--- src/rtl/memory_path.sv ---
// EX/MEM + MEM/WB pipeline stage with a variable-latency data-memory handshake and timeout abort.
// Optional sub-word (byte/half) loads and stores are compiled in with `define MEM_SUBWORD_EN.
module memory_path #(
  parameter int N              = 32,
  parameter int TIMEOUT_CYCLES = 16
) (
  input  logic         clk,
  input  logic         reset_n,
  input  logic [N-1:0] alu_out_E,
  input  logic [N-1:0] write_data_E,
  input  logic [4:0]   reg_id_E,
  input  logic         reg_write_E,
  input  logic         mem_to_reg_E,
  input  logic         mem_write_E,
`ifdef MEM_SUBWORD_EN
  input  logic [1:0]   mem_size_E,
  input  logic         mem_unsigned_E,
`endif
  output logic         dmem_req,
  output logic         dmem_we,
  output logic [N-1:0] dmem_addr,
  output logic [N-1:0] dmem_wdata,
  output logic [3:0]   dmem_be,
  input  logic         dmem_ready,
  input  logic [N-1:0] dmem_rdata,
  output logic         stall_M,
  output logic         mem_err,
  output logic [N-1:0] alu_out_M,
  output logic [4:0]   reg_id_M,
  output logic         reg_write_M,
  output logic [N-1:0] result_W,
  output logic [4:0]   reg_id_W,
  output logic         reg_write_W
);

  localparam int CW = $clog2(TIMEOUT_CYCLES + 1);

  localparam logic [0:0] ST_IDLE = 1'b0;
  localparam logic [0:0] ST_WAIT = 1'b1;

  // EX/MEM contents not exported as ports
  logic [N-1:0] write_data_M;
  logic         mem_to_reg_M;
  logic         mem_write_M;

  // MEM/WB contents
  logic [N-1:0] alu_out_W;
  logic [N-1:0] read_data_W;
  logic         mem_to_reg_W;

  logic [0:0]    state_reg, state_next;
  logic [CW-1:0] count_reg, count_next;

  logic         mem_op_M;
  logic         is_load_M;
  logic         timeout_hit;
  logic         abort;
  logic         complete;
  logic [N-1:0] load_data;
  logic [N-1:0] store_data;
  logic [3:0]   lane_be;

`ifdef MEM_SUBWORD_EN
  logic [1:0]  mem_size_M;
  logic        mem_unsigned_M;
  logic [7:0]  rd_lane [4];
  logic [3:0]  byte_be;
  logic [7:0]  sel_byte;
  logic [15:0] sel_half;

  genvar gi;
  generate
    for (gi = 0; gi < 4; gi++) begin : g_lane
      assign rd_lane[gi] = dmem_rdata[8*gi +: 8];
      assign byte_be[gi] = (alu_out_M[1:0] == 2'(gi));
    end
  endgenerate

  // Half accesses use addr[1] only; word accesses ignore both low bits.
  always_comb begin
    sel_byte   = rd_lane[alu_out_M[1:0]];
    sel_half   = alu_out_M[1] ? dmem_rdata[31:16] : dmem_rdata[15:0];
    store_data = write_data_M;
    lane_be    = 4'b1111;
    load_data  = dmem_rdata;
    case (mem_size_M)
      2'd0: begin
        store_data = {(N/8){write_data_M[7:0]}};
        lane_be    = byte_be;
        load_data  = mem_unsigned_M ? {{(N-8){1'b0}}, sel_byte}
                                    : {{(N-8){sel_byte[7]}}, sel_byte};
      end
      2'd1: begin
        store_data = {(N/16){write_data_M[15:0]}};
        lane_be    = alu_out_M[1] ? 4'b1100 : 4'b0011;
        load_data  = mem_unsigned_M ? {{(N-16){1'b0}}, sel_half}
                                    : {{(N-16){sel_half[15]}}, sel_half};
      end
      default: ;
    endcase
  end
`else
  assign store_data = write_data_M;
  assign lane_be    = 4'b1111;
  assign load_data  = dmem_rdata;
`endif

  // A load+store flag pair is illegal and resolves to a store.
  assign mem_op_M    = mem_to_reg_M | mem_write_M;
  assign is_load_M   = mem_to_reg_M & ~mem_write_M;
  assign timeout_hit = (state_reg == ST_WAIT) && (count_reg == CW'(TIMEOUT_CYCLES));
  assign abort       = mem_op_M & ~dmem_ready & timeout_hit;
  assign complete    = (mem_op_M & dmem_ready) | abort;

  assign stall_M    = mem_op_M & ~complete;
  assign mem_err    = abort;
  assign dmem_req   = mem_op_M;
  assign dmem_we    = mem_write_M;
  assign dmem_addr  = alu_out_M;
  assign dmem_wdata = store_data;
  assign dmem_be    = lane_be;

  assign result_W = mem_to_reg_W ? read_data_W : alu_out_W;

  always_comb begin
    state_next = state_reg;
    count_next = count_reg;
    case (state_reg)
      ST_IDLE: begin
        if (mem_op_M && !dmem_ready) begin
          state_next = ST_WAIT;
          count_next = CW'(1);
        end
      end
      default: begin
        if (complete) begin
          state_next = ST_IDLE;
          count_next = '0;
        end else begin
          count_next = count_reg + CW'(1);
        end
      end
    endcase
  end

  always_ff @(posedge clk or negedge reset_n) begin
    if (!reset_n) begin
      state_reg    <= ST_IDLE;
      count_reg    <= '0;
      alu_out_M    <= '0;
      write_data_M <= '0;
      reg_id_M     <= '0;
      reg_write_M  <= 1'b0;
      mem_to_reg_M <= 1'b0;
      mem_write_M  <= 1'b0;
      alu_out_W    <= '0;
      read_data_W  <= '0;
      mem_to_reg_W <= 1'b0;
      reg_id_W     <= '0;
      reg_write_W  <= 1'b0;
    end else begin
      state_reg <= state_next;
      count_reg <= count_next;
      // Both pipeline registers freeze together so the bus stays stable during a stall.
      if (!stall_M) begin
        alu_out_M    <= alu_out_E;
        write_data_M <= write_data_E;
        reg_id_M     <= reg_id_E;
        reg_write_M  <= reg_write_E;
        mem_to_reg_M <= mem_to_reg_E;
        mem_write_M  <= mem_write_E;
        alu_out_W    <= alu_out_M;
        read_data_W  <= (is_load_M && !abort) ? load_data : '0;
        mem_to_reg_W <= is_load_M;
        reg_id_W     <= reg_id_M;
        reg_write_W  <= reg_write_M;
      end
    end
  end

`ifdef MEM_SUBWORD_EN
  always_ff @(posedge clk or negedge reset_n) begin
    if (!reset_n) begin
      mem_size_M     <= 2'd0;
      mem_unsigned_M <= 1'b0;
    end else if (!stall_M) begin
      mem_size_M     <= mem_size_E;
      mem_unsigned_M <= mem_unsigned_E;
    end
  end
`endif

endmodule
--- config.mk ---
export PLATFORM = ihp-sg13g2
export DESIGN_NAME = memory_path
export DESIGN_NICKNAME = d
export VERILOG_FILES = /design/src/rtl/memory_path.sv
export SDC_FILE = /design/constraint.sdc
export NUM_CORES = 1
export LEC_CHECK = 0
export ABC_CLOCK_PERIOD_IN_PS = 1400
export BUFFER_PORTS_ARGS = -buffer_cell sg13g2_buf_2
export CORE_UTILIZATION = 46
export DETAILED_ROUTE_END_ITERATION = 7
export PLACE_DENSITY = 0.75
export SYNTH_ARGS = -nofsm -noshare
export SYNTH_HDL_FRONTEND = slang
export SYNTH_SLANG_ARGS = --single-unit
--- constraint.sdc ---
create_clock -name clk -period 1.4 [get_ports clk]
set_clock_uncertainty 0.15 [all_clocks]
set_input_delay 0.28 -clock clk [delete_from_list [all_inputs] [get_ports clk]]
set_output_delay 0.28 -clock clk [all_outputs]
set_load 0.01 [all_outputs]
==> run metrics, run 1 <==
failing checks max-fanout violations, negative setup slack; Yosys reg bits 149; Wirelength per Cell 31.82 microns; Num CTS Buffers 49; top cells by area, synth dfrbpq_1 (63%), mux2_1 (22%), o21ai_1 (2.8%); worst hold path type input port to async pin; worst vdd ir 12.67 mV; ys flop type dfrbpq_1; clock latency on the worst-skew pair 0.37 ns; synth-to-layout area growth 54.02%; critical-path cell list nor2b_2, nand4_1, nand2_2, inv_8, buf_16, buf_8; Yosys top cell area share 0.6268; Critical R2R Launch state_reg$_DFF_PN0_; Layout Nets 1029; grt ovf 0; Crit Reg-Reg Endpoint alu_out_W[29]$_DFFE_PN0N_; max_cap viols 0; Post-Route WL 29.62 mm; R2R setup slack -0.04 ns; CTS Buffer Depth 3; final worst setup slack -0.1019 ns; die area 0.03768 sq mm; max-fanout violation count 1; WS Path Type flop to primary output; CTS root buffer buf_8; via count of the first global-routing pass 5636; DRT iter0 DRCs 263; fraction of layout cells with a size suffix above 1 0.3921; CP endpoint kind primary output; DRC 0; crit-path max cell delay 0.18 ns; most frequent cell after synthesis dfrbpq_1; Worst Setup SP state_reg$_DFF_PN0_; IO Port Bufs 250; largest net degree at the start of global routing 17; Post-DRT Antenna Nets 0; Vias 5099; achievable clock frequency 665.8 MHz; gr usage total 0.1034; R2R cell count 9; Tcrit/Tclk final 1.073; Ys Warns 1; Buf+Inv Stages, Crit Path 3; Crit path max-delay family simple AND/OR/NAND/NOR gates; initial antenna violation count 0; Finished Layout Cells 931; Synth Cell Area 0.01164 sq mm; Core Area 0.02455 sq mm; fin. max-slew vios 0; PD cells 783.0 mW/mm^2; RSZ-0062 raised after global routing true; top post-synthesis cells by count dfrbpq_1 (149), mux2_1 (144), buf_1 (44); initial core utilization 0.4744; CTS clock-pin slew for the worst setup and hold paths 0.03 ns; Req. time, crit path 0.97 ns; Levels on crit path 6; first-pass GRT wire length 43.80 mm; DR pass1 iterations 4; Crit Path Max Fanout 2; minimum clock period 1.502 ns; multi-input logic area 0.003444 sq mm; die width 194.1 microns; arrival time worst endpoint 1.07 ns; register area 0.007305 sq mm; final hold vios 0; CP Launch Type flop; highest-delay cell along the critical path dfrbpq_2; tap cells 0; final hold slack 0.03068 ns; Clock Sinks 149; DIE HEIGHT 194.1 microns; status finished, violations left; FILL cells 908; Final Core Density 0.7306; GP Congestion 0.6146; worst slew pin tran 0.2181 ns; # IOs 255; count of different cell masters after synthesis 22; Via density 5.477; DPL Wire Length 20.08 mm; Mean Syn Cell Area 23.96 sq um; Power Total 14.04 mW; Cell Rows 41; Syn Inst Count 486; area leader, netlist dfrbpq_1; final setup vio count 44; TritonCTS clock tree done; H-tree Lvls 5; Leakage 629.1 nW; register area share after synthesis 0.6268; CP endpoint stall_M; Relative slew margins 0.9130; Placed Cells 756; ant diodes 0
metal layers:
metal	global-route usage	part of all wire	wire length, microns
Metal2	0.2749	0.58	17080
Metal3	0.1508	0.41	12130
Metal4	0.0008275	0.014	411
Metal5	0	0	0
cell usage in the layout (no fill, tap or decap), drive strengths merged:
master,synthesis,routed
nand4,2,2
nand2,34,34
nand3,2,2
and2,1,1
o21ai,36,36
buf,61,388
mux2,144,144
nor2b,5,5
inv,36,47
tiehi,1,4
nor2,7,7
dfrbpq,149,149
a21oi,4,4
or3,2,2
dlygate4sd3,0,104
xor2,2,2
what timing repair did:
item	4_1_cts	5_1_grt
resized for setup	33	21
setup buffers	9	2
setup endpoints to repair	33	144
endpoints found under the hold margin	104	0
hold buffers	104	0
pin swaps	1	1
final cells by class:
class / instances / share of cell area
clock inverters: 11 / 0.003338
flip-flops and latches: 149 / 0.4073
inverters: 36 / 0.01173
multi-input cells: 239 / 0.1920
clock buffers: 49 / 0.08386
tie cells: 4 / 0.001619
repair buffers: 443 / 0.3002
worst register-to-register path, stage by stage (launching register included):
cell      delay [ns]
dfrbpq_2        0.18
nor2b_2         0.09
nand4_1         0.13
nand2_2         0.11
buf_1           0.12
buf_8           0.08
buf_8           0.07
buf_2           0.09
buf_1           0.11
mux2_1          0.17
power by group:
group          total, mW  internal [mW]  switching [mW]
Clock               4.90           3.41            1.49
Combinational       2.40           1.45           0.943
Sequential          6.75           6.47           0.274
stage by stage:
stage | instance area (sq um) | setup TNS (ns) | setup slack [ns]
CTS | 17780 | -4.966 | -0.1478
finish | 17940 | -1.568 | -0.1019
global placement | 14110 | 0 | 0.05883
detailed placement | 14110 | 0 | 0.03088
floorplan | 11670 | 0 | 0.1337
global route | 17940 | -6.611 | -0.1804
cells by family after synthesis:
group / share of synthesized area
xor gates and xnor gates: 0.002493
other: 0.0006232
buffers and inverters: 0.07806
muxes: 0.2244
AOI/OAI and AO/OA: 0.03116
DFF: 0.6268
and+or+nand+nor: 0.03646
how the worst min path moves through the flow:
stage                     slack [ns]                     endpoint                         from  depth (start not counted)
after floorplan                 0.13   read_data_W[0]$_DFFE_PN0N_   read_data_W[0]$_DFFE_PN0N_                          2
after detailed placement        0.14  read_data_W[20]$_DFFE_PN0N_  read_data_W[20]$_DFFE_PN0N_                          2
after CTS                       0.01    alu_out_M[14]$_DFFE_PN0N_                      reset_n                          1
after global routing            0.01    alu_out_M[14]$_DFFE_PN0N_                      reset_n                          1
final                           0.03    alu_out_M[14]$_DFFE_PN0N_                      reset_n                          1
after global placement          0.14  read_data_W[29]$_DFFE_PN0N_  read_data_W[29]$_DFFE_PN0N_                          2
No activity file was read; power rests on OpenSTA's default activity.
==> inputs of run 2 (changes only) <==
- REMOVE_ABC_BUFFERS: not set -> 1
==> run metrics, run 2 (synthesis results as in run 1) <==
Cell Rows 41; CTS clock-pin slew for the worst setup and hold paths 0.02 ns; Via density 5.506; Layout Nets 1030; final worst setup slack -0.09076 ns; tap cells 0; DIE HEIGHT 194.1 microns; most frequent cells in the layout buf_2 (272), dfrbpq_1 (147), mux2_1 (144); CTS Buffer Depth 3; synth-to-layout area growth 52.84%; Tcrit/Tclk final 1.065; final setup vio count 39; arrival time worst endpoint 1.06 ns; minimum clock period 1.491 ns; H-tree Lvls 5; DRT iter0 DRCs 247; commonest non-fill, non-tap cell in the layout buf_2; Post-Route WL 28.79 mm; GP Congestion 0.5989; max_cap viols 0; Wirelength per Cell 30.89 microns; worst hold path type input port to async pin; final hold slack 0.06468 ns; Vias 5132; first-pass GRT wire length 42.53 mm; gr usage total 0.1006; WS Path Type flop to primary output; Leakage 627.3 nW; PD cells 782.2 mW/mm^2; die width 194.1 microns; Num CTS Buffers 49; achievable clock frequency 670.8 MHz; DRC 0; initial core utilization 0.4744; DPL Wire Length 19.58 mm; Crit Path Max Fanout 2; RSZ-0062 raised after global routing true; largest net degree at the start of global routing 17; Final Core Density 0.7250; FILL cells 933; worst vdd ir 13.95 mV; CTS root buffer buf_8; DR pass1 iterations 4; die area 0.03768 sq mm; IO Port Bufs 250; fin. max-slew vios 0; final hold vios 0; Clock Sinks 149; worst slew pin tran 0.2336 ns; failing checks max-fanout violations, negative setup slack; Post-DRT Antenna Nets 0; max-fanout violation count 1; ant diodes 0; clock latency on the worst-skew pair 0.37 ns; Relative slew margins 0.9068; via count of the first global-routing pass 5656; CP endpoint kind primary output; Req. time, crit path 0.97 ns; Core Area 0.02455 sq mm; status finished, violations left; CP Launch Type flop; grt ovf 0; TritonCTS clock tree done; # IOs 255; initial antenna violation count 0; fraction of layout cells with a size suffix above 1 0.3916
run 2: where the power goes:
part | total [mW] | switching (mW) | internal (mW)
sequential | 6.74 | 0.270 | 6.47
clock | 4.87 | 1.46 | 3.41
combinational | 2.31 | 0.930 | 1.38
total | 13.9 | 2.66 | 11.3
run 2: worst paths after layout:
kind                                              from                     endpoint  slack (ns)  cells past startpoint
setup / recovery                   state_reg$_DFF_PN0_                      stall_M       -0.09                      6
hold / removal                                 reset_n    dmem_wdata[2]$_DFFE_PN0N_        0.06                      1
setup reg to reg              mem_to_reg_M$_DFFE_PN0N_   dmem_wdata[20]$_DFFE_PN0N_       -0.02                      8
hold reg to reg            read_data_W[31]$_DFFE_PN0N_  read_data_W[31]$_DFFE_PN0N_        0.15                      2
max in group asynchronous                      reset_n   read_data_W[8]$_DFFE_PN0N_        0.64                      3
min in group clk           read_data_W[31]$_DFFE_PN0N_  read_data_W[31]$_DFFE_PN0N_        0.15                      2
run 2: repair_timing:
action | CTS | global route
cloned | 0 | 0
setup buffers | 10 | 3
endpoints found under the setup margin | 34 | 123
resized for setup | 27 | 20
pin swaps | 2 | 1
endpoints found under the hold margin | 104 | 0
hold buffers | 104 | 0
run 2: area by class of cell:
class	count	area [sq um]	share of cell area
Sequential cell	149	7303	0.4103
Timing Repair Buffer	444	5249	0.2949
Multi-Input combinational cell	239	3444	0.1935
Clock buffer	49	1504	0.08451
Inverter	36	208.7	0.01172
Clock inverter	11	59.88	0.003364
Tie cell	4	29.03	0.001631
run 2: routing by layer:
metal	routed length (microns)	track usage	share of wire
Metal2	16310	0.2598	0.57
Metal3	12220	0.1527	0.42
Metal5	0	0	0
Metal4	265	0.001064	0.0092
run 2: through the flow:
stage	cells	setup WS, ns	power, mW	instance area (sq um)	setup TNS (ns)
after global placement	755	0.04282	8.643	14120	0
after detailed placement	755	0.008542	8.692	14120	0
after CTS	929	-0.1145	13.86	17630	-1.849
final	932	-0.09076	13.92	17800	-1.291
after floorplan	428	-0.6566	7.637	10970	-64.53
after global routing	932	-0.1641	14.40	17800	-4.106
run 2: worst max-delay path, cell delays in order, from the launching register on:
cell	delay [ns]
dfrbpq_1	0.18
nor2b_2	0.10
nand4_1	0.14
nand2_2	0.11
inv_8	0.04
buf_16	0.07
buf_8	0.07
==> inputs of run 3 (changes only) <==
- GPL_TIMING_DRIVEN: not set -> 0
- TNS_END_PERCENT: not set -> 5
==> run metrics, run 3 (synthesis results as in run 1) <==
final setup vio count 114; crit-path max cell delay 0.18 ns; Sum Neg Setup Slack -12.20 ns; Req. time, crit path 0.97 ns; CTS root buffer buf_8; highest-delay cell along the critical path dfrbpq_2; P_int 11.23 mW; Finished Layout Cells 921; Placed Cells 744; grt ovf 0; die width 194.1 microns; arrival time worst endpoint 1.29 ns; Clock Sinks 149; synth-to-layout area growth 51.87%; CP Launch Type flop; Crit path max-delay family buffers and inverters; Via density 5.655; ant diodes 0; die area 0.03768 sq mm; final hold vios 0; PD cells 788.1 mW/mm^2; CP dominant cell by count buf_16; RSZ-0062 raised after global routing true; worst slew pin tran 0.2525 ns; worst vdd ir 10.43 mV; via count of the first global-routing pass 5643; Metal4 wire length 630 microns; clock network fraction of total power 0.352; DRC 0; Post-Route WL 29.99 mm; Wirelength per Cell 32.57 microns; Post-DRT Antenna Nets 0; DIE HEIGHT 194.1 microns; achievable clock frequency 581.9 MHz; TritonCTS clock tree done; CTS Buffer Depth 3; failing checks max-fanout violations, negative setup slack; status finished, violations left; Num CTS Buffers 49; first-pass GRT wire length 44.48 mm; max_cap viols 0; Reg power frac 0.485; Leakage 630.5 nW; Metal3 WL post-DR 12.48 mm; H-tree Lvls 5; clock latency on the worst-skew pair 0.37 ns; DPL Wire Length 20.28 mm; # IOs 255; Relative slew margins 0.8993; final worst setup slack -0.3187 ns; max-fanout violation count 1; Sw Share 0.1941; DRT iter0 DRCs 249; Cell Rows 41; most frequent cells in the layout buf_2 (259), mux2_1 (144), dfrbpq_1 (144); Tcrit/Tclk final 1.228; CP endpoint kind primary output; DR pass1 iterations 5; initial core utilization 0.4744; critical-path cell list nor2b_2, nand4_1, nand2_2, buf_8, buf_16, inv_16, buf_16, buf_16, buf_16; Buf+Inv Stages, Crit Path 6; minimum clock period 1.719 ns; initial antenna violation count 0; logic gate share of total power 0.163; Layout Nets 1019; CTS clock-pin slew for the worst setup and hold paths 0.03 ns; Core Area 0.02455 sq mm; IO Port Bufs 250; largest net degree at the start of global routing 17; commonest non-fill, non-tap cell in the layout buf_2; fin. max-slew vios 0; gr usage total 0.1062; switching power total 2.705 mW; Vias 5208; WS Path Type flop to primary output; top sig layer Metal5; fraction of layout cells with a size suffix above 1 0.3757; Metal2 WL 16.88 mm; GP Congestion 0.6031; tap cells 0; Crit Path Max Fanout 3; worst hold path type flop to flop
## run 3: final timing paths
path                                       startpoint                           to  slack [ns]  depth (start not counted)
min in group asynchronous                     reset_n  read_data_W[10]$_DFFE_PN0N_        0.26                          3
hold / removal             read_data_W[9]$_DFFE_PN0N_   read_data_W[9]$_DFFE_PN0N_        0.15                          2
hold reg to reg            read_data_W[9]$_DFFE_PN0N_   read_data_W[9]$_DFFE_PN0N_        0.15                          2
max in group asynchronous                     reset_n    alu_out_W[20]$_DFFE_PN0N_        0.48                          4
setup reg to reg                  state_reg$_DFF_PN0_    dmem_wdata[2]$_DFFE_PN0N_       -0.18                         11
setup / recovery                  state_reg$_DFF_PN0_                      stall_M       -0.32                          9
## run 3: worst reg2reg max path, delay by kind of cell (launching register included)
family | cells | stage delay (ns)
buffers and inverters | 7 | 0.61
AND/OR/NAND/NOR | 3 | 0.34
multiplexers | 1 | 0.17
flip-flops | 1 | 0.18
## run 3: metal layers
layer | GRT usage | vias to the layer above
Metal3 | 0.1564 | 102
Metal2 | 0.2795 | 2504
Metal4 | 0.001655 | 2
Metal5 | 0 | -
Metal1 | - | 2600
## run 3: stage by stage
stage	power (mW)	instance area, sq um	worst slack, ns	util	hold slack [ns]
2_1_floorplan	7.637	10970	-0.6566	-	0.1263
4_1_cts	13.83	17430	-0.3386	0.7101	0.1255
6_report	13.94	17690	-0.3187	0.7204	0.1461
3_5_place_dp	8.600	13710	-0.8878	0.5586	0.1402
5_1_grt	14.39	17690	-0.4170	0.7204	0.1366
3_3_place_gp	8.536	13230	-1.412	0.5391	0.1373
## run 3: cell type report
cell class	count	area, sq um
inverter	36	225.0
multi-input combinational	239	3440
clock buffer	49	1504
timing repair buffer	433	5118
tie	4	29.03
fill	948	6864
clock inverter	11	59.88
sequential	149	7308
## run 3: power groups by stage
stage / Clock [mW] / Combinational, mW / Sequential, mW
floorplan: 0 / 0.812 / 6.83
global placement: 0 / 1.72 / 6.82
detailed placement: 0 / 1.83 / 6.77
CTS: 4.91 / 2.17 / 6.75
global route: 5.15 / 2.42 / 6.82
finish: 4.90 / 2.27 / 6.76
## run 3: repair_timing
item / 4_1_cts / 5_1_grt
setup buffers: 8 / 7
endpoints found under the hold margin: 104 / 0
hold buffers: 104 / 0
gates resized for setup: 73 / 18
pin swaps: 2 / 3
endpoints found under the setup margin: 173 / 165
